--- config.mk ---
export PLATFORM = asap7
export DESIGN_NAME = wb_ctrl
export DESIGN_NICKNAME = d
export VERILOG_FILES = /design/src/rtl/wb_ctrl.sv
export SDC_FILE = /design/constraint.sdc
export NUM_CORES = 1
export LEC_CHECK = 0
export BUFFER_PORTS_ARGS = -buffer_cell BUFx3_ASAP7_75t_R
export CAP_MARGIN = 10
export CORE_MARGIN = 1
export CORE_UTILIZATION = 55
export CORNER = WC
export DETAILED_ROUTE_END_ITERATION = 6
export PLACE_DENSITY = 0.92
export SLEW_MARGIN = 20
export SYNTH_ARGS = -nofsm -noshare
export SYNTH_HDL_FRONTEND = slang
export SYNTH_SLANG_ARGS = --single-unit
--- constraint.sdc ---
# times in ps, capacitances in fF
create_clock -name clk -period 490 [get_ports clk]
set_input_delay 0 -clock clk [delete_from_list [all_inputs] [get_ports clk]]
set_output_delay 0 -clock clk [all_outputs]
set_load 2 [all_outputs]
--- src/rtl/wb_ctrl.sv ---
// wb_ctrl: writeback source select, load wait with timeout, one rf write per retired pc
module wb_ctrl #(
  parameter int PW = 4,
  parameter int MEM_TMO = 8
) (
  input  logic          clk,
  input  logic          reset,
  input  logic          instr_valid,
  input  logic [11:0]   prog_ctr,
  input  logic [1:0]    wb_sel,
  input  logic [PW-1:0] dest,
  input  logic [7:0]    alu_res,
  input  logic [7:0]    imm,
  input  logic          mem_rd_valid,
  input  logic [7:0]    mem_rd_data,
  output logic          rf_wr_en,
  output logic [PW-1:0] rf_wr_addr,
  output logic [7:0]    rf_dat_in,
  output logic          stall,
  output logic          mem_err,
  output logic [15:0]   wb_count
);
  typedef enum logic {IDLE, WAIT_MEM} state_t;
  state_t state, nxt_state;
  logic [11:0] last_pc;
  logic [7:0] timer;
  logic [PW-1:0] dest_q;
  logic acc, tmo, wr, nxt_err;
  logic [PW-1:0] nxt_addr;
  logic [7:0] nxt_data;
  assign acc = state == IDLE && instr_valid && prog_ctr != last_pc;
  assign tmo = timer == 8'(MEM_TMO - 1);
  always_ff @(posedge clk) begin
    if (reset) begin
      state <= IDLE;
      last_pc <= 12'hFFF;
      timer <= '0;
      dest_q <= '0;
      rf_wr_en <= 1'b0;
      rf_wr_addr <= '0;
      rf_dat_in <= '0;
      stall <= 1'b0;
      mem_err <= 1'b0;
      wb_count <= '0;
    end else begin
      state <= nxt_state;
      if (acc) last_pc <= prog_ctr;
      if (acc && wb_sel == 2'b01) dest_q <= dest;
      timer <= state == IDLE ? '0 : timer + 8'd1;
      rf_wr_en <= wr;
      rf_wr_addr <= nxt_addr;
      rf_dat_in <= nxt_data;
      stall <= nxt_state == WAIT_MEM;
      mem_err <= nxt_err;
      if (wr) wb_count <= wb_count + 16'd1;
    end
  end
  always_comb begin
    nxt_state = state;
    if (state == IDLE) nxt_state = acc && wb_sel == 2'b01 ? WAIT_MEM : IDLE;
    else nxt_state = mem_rd_valid || tmo ? IDLE : WAIT_MEM;
  end
  always_comb begin
    wr = (acc && !wb_sel[0]) || (state == WAIT_MEM && mem_rd_valid);
    nxt_addr = !wr ? rf_wr_addr : state == WAIT_MEM ? dest_q : dest;
    nxt_data = !wr ? rf_dat_in : state == WAIT_MEM ? mem_rd_data : wb_sel[1] ? imm : alu_res;
    nxt_err = mem_err || (state == WAIT_MEM && !mem_rd_valid && tmo);
  end
endmodule

# After elaboration in Yosys (flattened, before gate mapping)
# Index checks and enable logic that the tools add are counted.
[op_classes] reduce_logical=13 n_eq_ne=3 add_sub_neg=2 bitwise=1 mux=6
[op_table] op="$add A16 B1 Y16 const B" n=1
[op_table] op="$mux W8" n=2
[op_table] op="$ne A12 B12 Y1" n=1
[op_table] op="$add A8 B1 Y8 const B" n=1
[op_table] op="$eq A8 B3 Y1 const B" n=1
[op_table] op="$logic_and A1 B1 Y1" n=7
[op_table] op="$mux W4" n=1
[op_table] op="$logic_or A1 B1 Y1" n=3
[op_table] op="$mux W1" n=3
[op_table] op="$eq A2 B1 Y1 const B" n=1
[op_table] op="$logic_not A1 Y1" n=2
[op_table] op="$reduce_or A2 Y1" n=1
[op_table] op="$not A1 Y1" n=1
[totals] elab_cells=34 ff_bits=55 in_bits=46

# Depth between registers and ports, before layout
# Gate-level depths: netlist (run 1).
[depth] depth_word=6 mapped_depth=8

# Worst setup path before layout (run 1)
# No wires, ideal clock.
[synth_path] path_type="register to register" startpoint="reg wb_count[3]" endpoint="reg wb_count[15]" stages_incl_launch_ff=7 path_buffers=0 arrival_time_ps=440.6 setup_ps=27.7 slack_ps=21.8 path_cell_list="DFFHQNx1 -> OR5x2 -> OR5x1 -> OR5x1 -> AO21x1 -> XNOR2x1 -> AND2x4"
[synth_between] elab_chain_cells=1
[synth_rtl] item="from (decl)" line="21" text="output logic [15:0] wb_count"
[synth_rtl] item="from (signal assigned)" line="55" text="if (wr) wb_count <= wb_count + 16'd1;"
[synth_rtl] item="$add A16 B1 Y16" line="55"
# Every way passes these cells.
# A chain may end at the register's enable or synchronous reset.

# Worst setup path after layout (run 1)
[layout_path] startpoint="reg last_pc[0]" endpoint="reg wb_count[0]"
[layout_between] elab_chain_cells=4
[layout_rtl] item="from (decl)" line="25" text="logic [11:0] last_pc;"
[layout_rtl] item="from (signal assigned)" line="47" text="if (acc) last_pc <= prog_ctr;"
[layout_rtl] item="$ne A12 B12 Y1" line="31" text="assign acc = state == IDLE && instr_valid && prog_ctr != last_pc;"
[layout_rtl] item="$logic_and A1 B1 Y1" line="31"
[layout_rtl] item="$logic_and A1 B1 Y1" line="64" text="wr = (acc && !wb_sel[0]) || (state == WAIT_MEM && mem_rd_valid);"
[layout_rtl] item="$logic_or A1 B1 Y1" line="64"
# Every way passes these cells.

==> impl_metrics.csv, run 1 <==
group,metric,value,unit
sta,skew,10.52,ps
placement,dp_hpwl,572.1,µm
sta,tns,0,ps
floorplan,ioPinCount,77,
clock_network,cts_made_buffers,5,
job,maxCapViolations,0,
worst_setup_path,crit_cells,6,
synthesis,ys_async_sr_fraction,0,
synthesis,ys.flop_type,"DFFHQNx1",
global_routing,grt_pass1_wl,1.333,mm
worst_setup_path,r2r_slack,20,ps
worst_setup_path,start_kind,"flip-flop",
worst_setup_path,startpoint,"last_pc[0]",
placement,gp_congestion,0.5609,
sta,worstMarginPinSlew,143.1,ps
placement,placed_cell_area,49.08,µm²
synthesis,synthTopCellsByArea,"DFFHQNx1, OA211x2, AO21x1, NAND2x1, OR2x2",
floorplan,core,72.32,µm²
status,run_status,"completed",
clock_network,clk_latency,88,ps
synthesis,synth_top_area_frac,0.3865,
pwr,powerDensity,4001,mW/mm²
finish,fin_area,52.97,µm²
worst_setup_path,cp_cell_sequence,"XNOR2x2, OR4x1, AOI22x1, AND2x2, XNOR2x2, AND2x2",
sta,layout_min_cycle_time,470.2,ps
clock_network,cts.sinks,55,
worst_setup_path,critical_path_class,"reg2reg",
worst_setup_path,regToRegEndpoint,"wb_count[0]",
synthesis,syn_area_per_cell,0.1254,µm²
clock_network,htreeDepth,2,
pwr,leakagePower,722.1,nW
worst_setup_path,reg2reg_depth,6,
worst_hold_path,hold_class,"in2reg",
clock_network,cts_hold_buf,39,
clock_network,post_cts.repair.setup_buffers,0,
finish,syn2layout_area_growth,27.65,%
detailed_routing,routedWlPerCell,1.585,µm
global_routing,grt_pass1_vias,3153,
finish,n_fill_cell,344,
clock_network,tritoncts,"built",
finish,final_nets,492,
pwr,irDropWorstVdd,1.848,mV
finish,n_antenna_cell,0,
placement,portBuffers,76,
sta,slew_violations,0,
detailed_routing,routed_wl,807,µm
synthesis,ys_seq_area_frac,0.3865,
global_routing,grt_max_degree,27,
worst_setup_path,required,557,ps
floorplan,die_area,114.2,µm²
worst_setup_path,reg2reg_from,"last_pc[0]",
worst_setup_path,crit_path_top_delay_cell,"DFFHQNx1",
floorplan,rows,31,
detailed_routing,via_count,3179,
sta,hold_viol,0,
clock_network,root_buffer,"BUFx2",
clock_network,path_clk_slew,77,ps
worst_setup_path,endpoint,"wb_count[0]",
worst_setup_path,cp_top_family,"simple AND/OR/NAND/NOR gates",
sta,rsz0062_at_grt,"no",
global_routing,track_usage,0.08943,
finish,drive_above_1_share,0.5391,
sta,clock.fmax,2127,MHz
worst_setup_path,path_buf_inv,0,
synthesis,syn-cell-area,41.50,µm²
sta,setup_viol,0,
detailed_routing,viasPerCell,6.246,
synthesis,netlist-cell-type-count,29,
floorplan,fp.dieH,10.69,µm
detailed_routing,first_pass_iters,4,
worst_setup_path,cp.arrival,537,ps
synthesis,netlist.top_cell.by_area,"DFFHQNx1",
clock_network,cts_resized,0,
sta,slew_headroom,0.5527,
floorplan,initial_core_util,0.5738,
sta,period_share,0.9597,
worst_setup_path,path_max_fanout,16,
synthesis,syn_nets,377,
worst_setup_path,max_stage_delay,103,ps
synthesis,synth_seq_cells,55,
global_routing,grt_overflow,0,
floorplan,die_width,10.69,µm
synthesis,postSynthCellCount,331,
detailed_routing,antenna_left,0,
detailed_routing,dr.first_iter.drc_count,68,
synthesis,ys_warn_count,1,
clock_network,clockBufferDepth,2,
detailed_routing,route.detailed.drc,0,
worst_setup_path,end_kind,"flip-flop",
[layout make-up]
cell class / instances / area [µm²] / share of cell area
inverter: 36 / 1.575 / 0.02973
multi-input combinational: 215 / 21.97 / 0.4148
sequential: 55 / 16.04 / 0.3028
clock inverter: 1 / 0.07290 / 0.001376
clock buffer: 7 / 0.6853 / 0.01294
tap: 62 / 1.808 / 0.03413
timing repair buffer: 133 / 10.82 / 0.2042
[how the worst min path moves through the flow]
stage / from / slack, ps / cells after the start / to
global route: alu_res[2] / 0.7 / 4 / rf_dat_in[2]
CTS: dest[3] / 0.2 / 4 / dest_q[3]
global placement: mem_rd_valid / 45 / 3 / state
detailed placement: mem_rd_valid / 46 / 3 / state
finish: reset / 5 / 5 / wb_count[1]
floorplan: mem_rd_valid / 17 / 2 / state
[cell families after synthesis]
family,count (synthesis),share of synthesized area
AND/OR/NAND/NOR,117,0.2551
flip-flops,55,0.3865
buffers and inverters,61,0.08398
XOR/XNOR,17,0.06606
AO/OA/AOI/OAI,81,0.2084
[worst register-to-register path: cells and delay by family (launching register included)]
family           cells  stage delay [ps]
flip-flops           1              103
XOR/XNOR             2              119
AND/OR/NAND/NOR      3              183
AO/OA/AOI/OAI        1               45
[registers in the layout, summed over array words and instances (netlist names)]
| register | cells |
|---|---|
| rf_dat_in | 8 |
| wb_count | 16 |
| rf_wr_en | 1 |
| dest_q | 4 |
| last_pc | 12 |
| rf_wr_addr | 4 |
| timer | 8 |
| mem_err | 1 |
| state | 1 |
[through the flow]
stage	instances	hold WS, ps	worst slack, ps	total power, mW	utilization
floorplan	331	17.46	21.78	0.1471	-
global placement	458	45.39	40.43	0.1600	0.6786
detailed placement	458	46.48	35.18	0.1605	0.6786
CTS	505	0.1719	23.69	0.2116	0.7284
global route	509	0.7046	7.796	0.2175	0.7325
finish	509	5.142	19.75	0.2119	0.7325
[report_power, final]
| group | leakage (nW) | switching (mW) | internal, mW |
|---|---|---|---|
| clock network | 11.9 | 0.0323 | 0.0187 |
| logic | 559 | 0.0198 | 0.0281 |
| registers | 152 | 0.00228 | 0.110 |
[cell usage in the layout (no fill, tap or decap), drive strengths merged]
master / n
OR5: 4
AND3: 23
AO21: 27
AND2: 17
AND4: 3
XOR2: 11
NAND2: 27
DFFHQN: 55
AOI22: 1
OA21: 15
OA211: 22
AOI21: 4
OR4: 3
OR2: 27
XNOR2: 6
NOR2: 5
AOI211: 1
AO211: 1
INV: 37
OR3: 8
BUF: 140
OAI21: 10
[Yosys cell counts, types with 3 or more instances]
cell,count
INVx1,36
XOR2x2,11
NOR2x1,5
OA211x2,22
AOI21x1,4
AND2x2,16
AND4x1,3
OR5x1,3
AO21x1,27
DFFHQNx1,55
XNOR2x2,5
BUFx2,23
NAND2x1,27
OAI21x1,10
OR2x2,25
AND3x1,23
OR3x1,8
OA21x2,15
[layer usage]
metal	part of all wire	wire, µm	track usage
M2	0.34	278	0.1762
M3	0.50	401	0.1904
M4	0.093	75	0.03065
M5	0.064	52	0.03751
M6	0	0	0
M7	0	0	0
No activity file was read; power rests on OpenSTA's default activity.
==> run 2: changes to the inputs <==
==> constraint.sdc (replaced) <==
# times in ps, capacitances in fF
create_clock -name clk -period 510 [get_ports clk]
set_input_delay 0 -clock clk [delete_from_list [all_inputs] [get_ports clk]]
set_output_delay 0 -clock clk [all_outputs]
set_load 2 [all_outputs]
==> impl_metrics.csv, run 2 (synthesis results as in run 1) <==
group,metric,value,unit
finish,final_core_util,0.7210,
finish,largest_reg_flops,16,
sta,slew_headroom,0.3601,
placement,portBuffers,76,
finish,drive_above_1_share,0.5297,
global_routing,track_usage,0.09166,
clock_network,clockBufferDepth,2,
pwr,p_total,193.6,µW
clock_network,cts.sinks,55,
sta,period_share,0.9615,
detailed_routing,routedWlPerCell,1.640,µm
finish,final_common_cell,"BUFx3",
worst_setup_path,start_kind,"flip-flop",
placement,gp_congestion,0.5682,
detailed_routing,dr.first_iter.drc_count,66,
clock_network,tritoncts,"built",
sta,rsz0062_at_grt,"no",
worst_setup_path,required,601,ps
sta,worstMarginPinSlew,204.8,ps
pwr,leakagePower,707.9,nW
sta,hold_viol,0,
clock_network,cts_made_buffers,5,
detailed_routing,first_pass_iters,3,
worst_setup_path,critical_path_class,"reg2reg",
global_routing,grt_pass1_wl,1.374,mm
placement,dp_hpwl,584.3,µm
finish,largest_register,"wb_count",
detailed_routing,via_count,3209,
clock_network,root_buffer,"BUFx2",
detailed_routing,viasPerCell,6.418,
global_routing,grt_pass1_vias,3141,
sta,holdWs,4.463,ps
worst_hold_path,hold_class,"in2reg",
global_routing,grt_overflow,0,
finish,n_antenna_cell,0,
floorplan,fp.dieH,10.69,µm
status,run_status,"completed",
pwr,irDropWorstVdd,1.307,mV
sta,slew_violations,0,
clock_network,clk_latency,86,ps
sta,tns,0,ps
sta,skew,9.386,ps
worst_setup_path,cp.arrival,581,ps
floorplan,ioPinCount,77,
floorplan,die_area,114.2,µm²
finish,syn2layout_area_growth,25.65,%
sta,clock.fmax,2039,MHz
sta,fin_ws,19.65,ps
floorplan,core,72.32,µm²
global_routing,grt_max_degree,32,
clock_network,htreeDepth,2,
sta,setup_viol,0,
placement,post-place-ws,27.92,ps
detailed_routing,routed_wl,820,µm
worst_setup_path,path_max_fanout,20,
pwr,powerDensity,3713,mW/mm²
finish,reg.largest.list,"wb_count: 16 flops, last_pc: 12 flops",
clock_network,post_cts.repair.setup_buffers,0,
finish,final_cell_mix,"BUFx3, DFFHQNx1, BUFx2",
worst_setup_path,end_kind,"flip-flop",
finish,final_nets,484,
clock_network,path_clk_slew,72,ps
sta,layout_min_cycle_time,490.3,ps
floorplan,rows,31,
detailed_routing,antenna_left,0,
floorplan,initial_core_util,0.5738,
detailed_routing,route.detailed.drc,0,
job,maxCapViolations,0,
floorplan,die_width,10.69,µm
==> run 2: cell types whose count changed in the layout (fill, tap and decap cells not counted) <==
| cell | change |
|---|---|
| BUFx4f | -1 |
| BUFx10 | -1 |
| BUFx2 | -7 |
==> run 2: what timing repair did <==
| item | 4_1_cts | 5_1_grt |
|---|---|---|
| endpoints found under the setup margin | 0 | 0 |
| hold buffers | 39 | 1 |
| endpoints found under the hold margin | 28 | 1 |
| gates resized for setup | 0 | 0 |
==> run 2: per-stage QoR <==
stage / area, µm² / std cells
floorplan: 41.49 / 331
global placement: 48.71 / 453
detailed placement: 48.71 / 453
CTS: 52.07 / 499
global route: 52.14 / 500
finish: 52.14 / 500
==> run 2: critical path: stages, from the launching register on <==
cell and delay (ps):
DFFHQNx1 101, XNOR2x2 60, OR4x1 67, AOI22x1 45, NAND2x1 85, OA211x2 98
OA21x2 38
==> run 2: power by group <==
group	total (mW)	internal [mW]	leakage, nW	switching, mW
Clock	0.0397	0.0101	6.72	0.0295
Sequential	0.108	0.106	152	0.00241
Combinational	0.0457	0.0264	550	0.0187
Total	0.194	0.142	708	0.0507
==> run 2: layout make-up <==
cell class | count | area [µm²]
multi-input cells | 215 | 21.97
fillers | 380 | 20.18
flip-flops and latches | 55 | 16.04
clock buffers | 6 | 0.4374
well taps | 62 | 1.808
repair buffers | 125 | 10.24
clock inverters | 1 | 0.07290
inverters | 36 | 1.575
==> run 2: worst paths after layout <==
check	slack (ps)	from	cells past startpoint	to
setup reg to reg	20	last_pc[0]	6	rf_dat_in[1]
hold reg to reg	82	wb_count[12]	1	wb_count[12]
hold / removal	4	dest[0]	4	dest_q[0]
setup / recovery	20	last_pc[0]	6	rf_dat_in[1]
==> run 2: per-layer routing <==
metal  global-route usage  vias up  wire length (µm)  part of all wire
M4                0.02813       53                77             0.094
M2                 0.1908     1676               282              0.34
M5                0.03226        0                45             0.055
M7                      0        -                 0                 0
M6                      0        0                 0                 0
M3                 0.1935      177               414              0.50
M1                      -     1303                 -                 -
==> run 3: changes to the inputs <==
--- a/config.mk
+++ b/config.mk
@@ -11,7 +11,7 @@
 export CORE_UTILIZATION = 55
 export CORNER = WC
 export DETAILED_ROUTE_END_ITERATION = 6
-export PLACE_DENSITY = 0.92
+export PLACE_DENSITY_LB_ADDON = 0.2
 export SLEW_MARGIN = 20
 export SYNTH_ARGS = -nofsm -noshare
 export SYNTH_HDL_FRONTEND = slang
==> impl_metrics.csv, run 3 (synthesis results as in run 1) <==
group,metric,value,unit
finish,layoutNonFillerInstCount,503,
finish,n_fill_cell,410,
finish,final_nets,487,
global_routing,grt_max_degree,28,
sta,setup_viol,0,
clock_network,tritoncts,"built",
detailed_routing,dr.first_iter.drc_count,71,
clock_network,cts_made_buffers,5,
worst_setup_path,r2r_slack,12,ps
worst_setup_path,reg2reg_depth,6,
detailed_routing,routedWlPerCell,1.575,µm
floorplan,die_width,10.69,µm
worst_hold_path,hold_end,"last_pc[10]",
finish,syn2layout_area_growth,26.91,%
sta,slew_headroom,0.5479,
placement,gp_congestion,0.5704,
finish,final_cell_mix,"BUFx3, BUFx2, DFFHQNx1",
detailed_routing,routed_wl,792,µm
sta,hold_viol,0,
worst_setup_path,end_kind,"flip-flop",
detailed_routing,viasPerCell,6.320,
worst_setup_path,path_max_fanout,5,
clock_network,clk_latency,87,ps
floorplan,die_area,114.2,µm²
clock_network,cts.sinks,55,
finish,final_common_cell,"BUFx3",
pwr,irDropWorstVdd,1.358,mV
worst_setup_path,start_kind,"flip-flop",
sta,holdWs,5.417,ps
detailed_routing,via_count,3179,
pwr,leakagePower,717.4,nW
finish,drive_above_1_share,0.5374,
global_routing,grt_overflow,0,
worst_hold_path,hold_class,"in2reg",
sta,rsz0062_at_grt,"no",
finish,final_core_util,0.7282,
sta,tns,0,ps
finish,n_antenna_cell,0,
sta,slew_violations,0,
clock_network,htreeDepth,2,
detailed_routing,first_pass_iters,4,
clock_network,path_clk_slew,73,ps
status,run_status,"completed",
sta,skew,11.49,ps
floorplan,fp.dieH,10.69,µm
finish,reg.largest.list,"wb_count: 16 flops, last_pc: 12 flops",
pwr,netSwitchingPower,51.27,µW
sta,period_share,0.9769,
placement,dp.cells,453,
floorplan,ioPinCount,77,
global_routing,track_usage,0.08801,
placement,dp_hpwl,565.7,µm
pwr,p_seq_frac,0.537,
pwr,p_comb_frac,0.230,
worst_setup_path,critical_path_class,"reg2reg",
sta,layout_min_cycle_time,498.2,ps
clock_network,clockBufferDepth,2,
detailed_routing,route.detailed.drc,0,
worst_hold_path,hold_start,"instr_valid",
finish,seqCellArea,16.04,µm²
job,maxCapViolations,0,
floorplan,core,72.32,µm²
floorplan,initial_core_util,0.5738,
worst_setup_path,regToRegEndpoint,"wb_count[15]",
clock_network,root_buffer,"BUFx2",
sta,clock.fmax,2007,MHz
finish,largest_reg_flops,16,
finish,largest_register,"wb_count",
global_routing,grt_pass1_vias,3156,
worst_setup_path,reg2reg_from,"wb_count[4]",
worst_setup_path,required,576,ps
worst_hold_path,holdPathStages,5,
pwr,swShare,0.2543,
worst_setup_path,cp.arrival,564,ps
placement,portBuffers,76,
finish,multi_input_area,22.09,µm²
pwr,p_clk_frac,0.234,
floorplan,rows,31,
sta,worstMarginPinSlew,144.7,ps
pwr,powerDensity,3828,mW/mm²
global_routing,grt_pass1_wl,1.316,mm
pwr,intPower,149.6,µW
detailed_routing,antenna_left,0,
-- run 3: worst max path at each step --
stage / startpoint / to / slack (ps) / cells after the start
6_report: wb_count[4] / wb_count[15] / 12 / 6
5_1_grt: wb_count[4] / wb_count[15] / 3 / 6
4_1_cts: wb_count[4] / wb_count[15] / 13 / 6
3_5_place_dp: last_pc[0] / rf_dat_in[1] / 8 / 6
3_3_place_gp: last_pc[0] / rf_dat_in[5] / 16 / 6
2_1_floorplan: wb_count[3] / wb_count[15] / 42 / 6
-- run 3: critical path, stage by stage, from the launching register on --
cell,delay (ps)
DFFHQNx1,109
OR5x2,104
OR5x1,92
OR5x1,78
AO21x1,41
XNOR2x1,21
AND2x4,30
-- run 3: power groups by stage --
stage                     logic (mW)  registers [mW]  clock network, mW
final                         0.0463           0.108             0.0471
after global routing          0.0484           0.109             0.0502
after CTS                     0.0458           0.108             0.0470
after detailed placement      0.0416           0.112                  0
after global placement        0.0412           0.112                  0
after floorplan               0.0291           0.112                  0
-- run 3: cell type report --
| class | instances | share of cell area |
|---|---|---|
| Tap cell | 62 | 0.03433 |
| Clock buffer | 7 | 0.01301 |
| Sequential cell | 55 | 0.3045 |
| Multi-Input combinational cell | 215 | 0.4194 |
| Timing Repair Buffer | 128 | 0.1985 |
| Inverter | 36 | 0.03018 |
-- run 3: metrics by stage --
stage          cell area (µm²)  setup slack, ps  power (mW)
6_report                 52.66            11.79      0.2016
2_1_floorplan            41.49            41.78      0.1413
3_5_place_dp             48.73            7.721      0.1539
4_1_cts                  52.39            13.04      0.2010
5_1_grt                  52.66            2.535      0.2072
3_3_place_gp             48.71            16.23      0.1535
-- run 3: repair_timing --
| action | CTS | global route |
|---|---|---|
| hold endpoints to repair | 28 | 3 |
| hold buffers | 40 | 3 |
| setup endpoints to repair | 10 | 1 |
| resized for setup | 1 | 1 |
| setup buffers | 0 | 0 |
-- run 3: routing by layer --
layer	wire length, µm	vias up	share of wire	GRT usage
M5	56	0	0.071	0.04089
M6	0	0	0	0
M4	66	57	0.083	0.02849
M2	278	1658	0.35	0.1803
M7	0	-	0	0
M3	390	154	0.49	0.1799
M1	-	1310	-	-
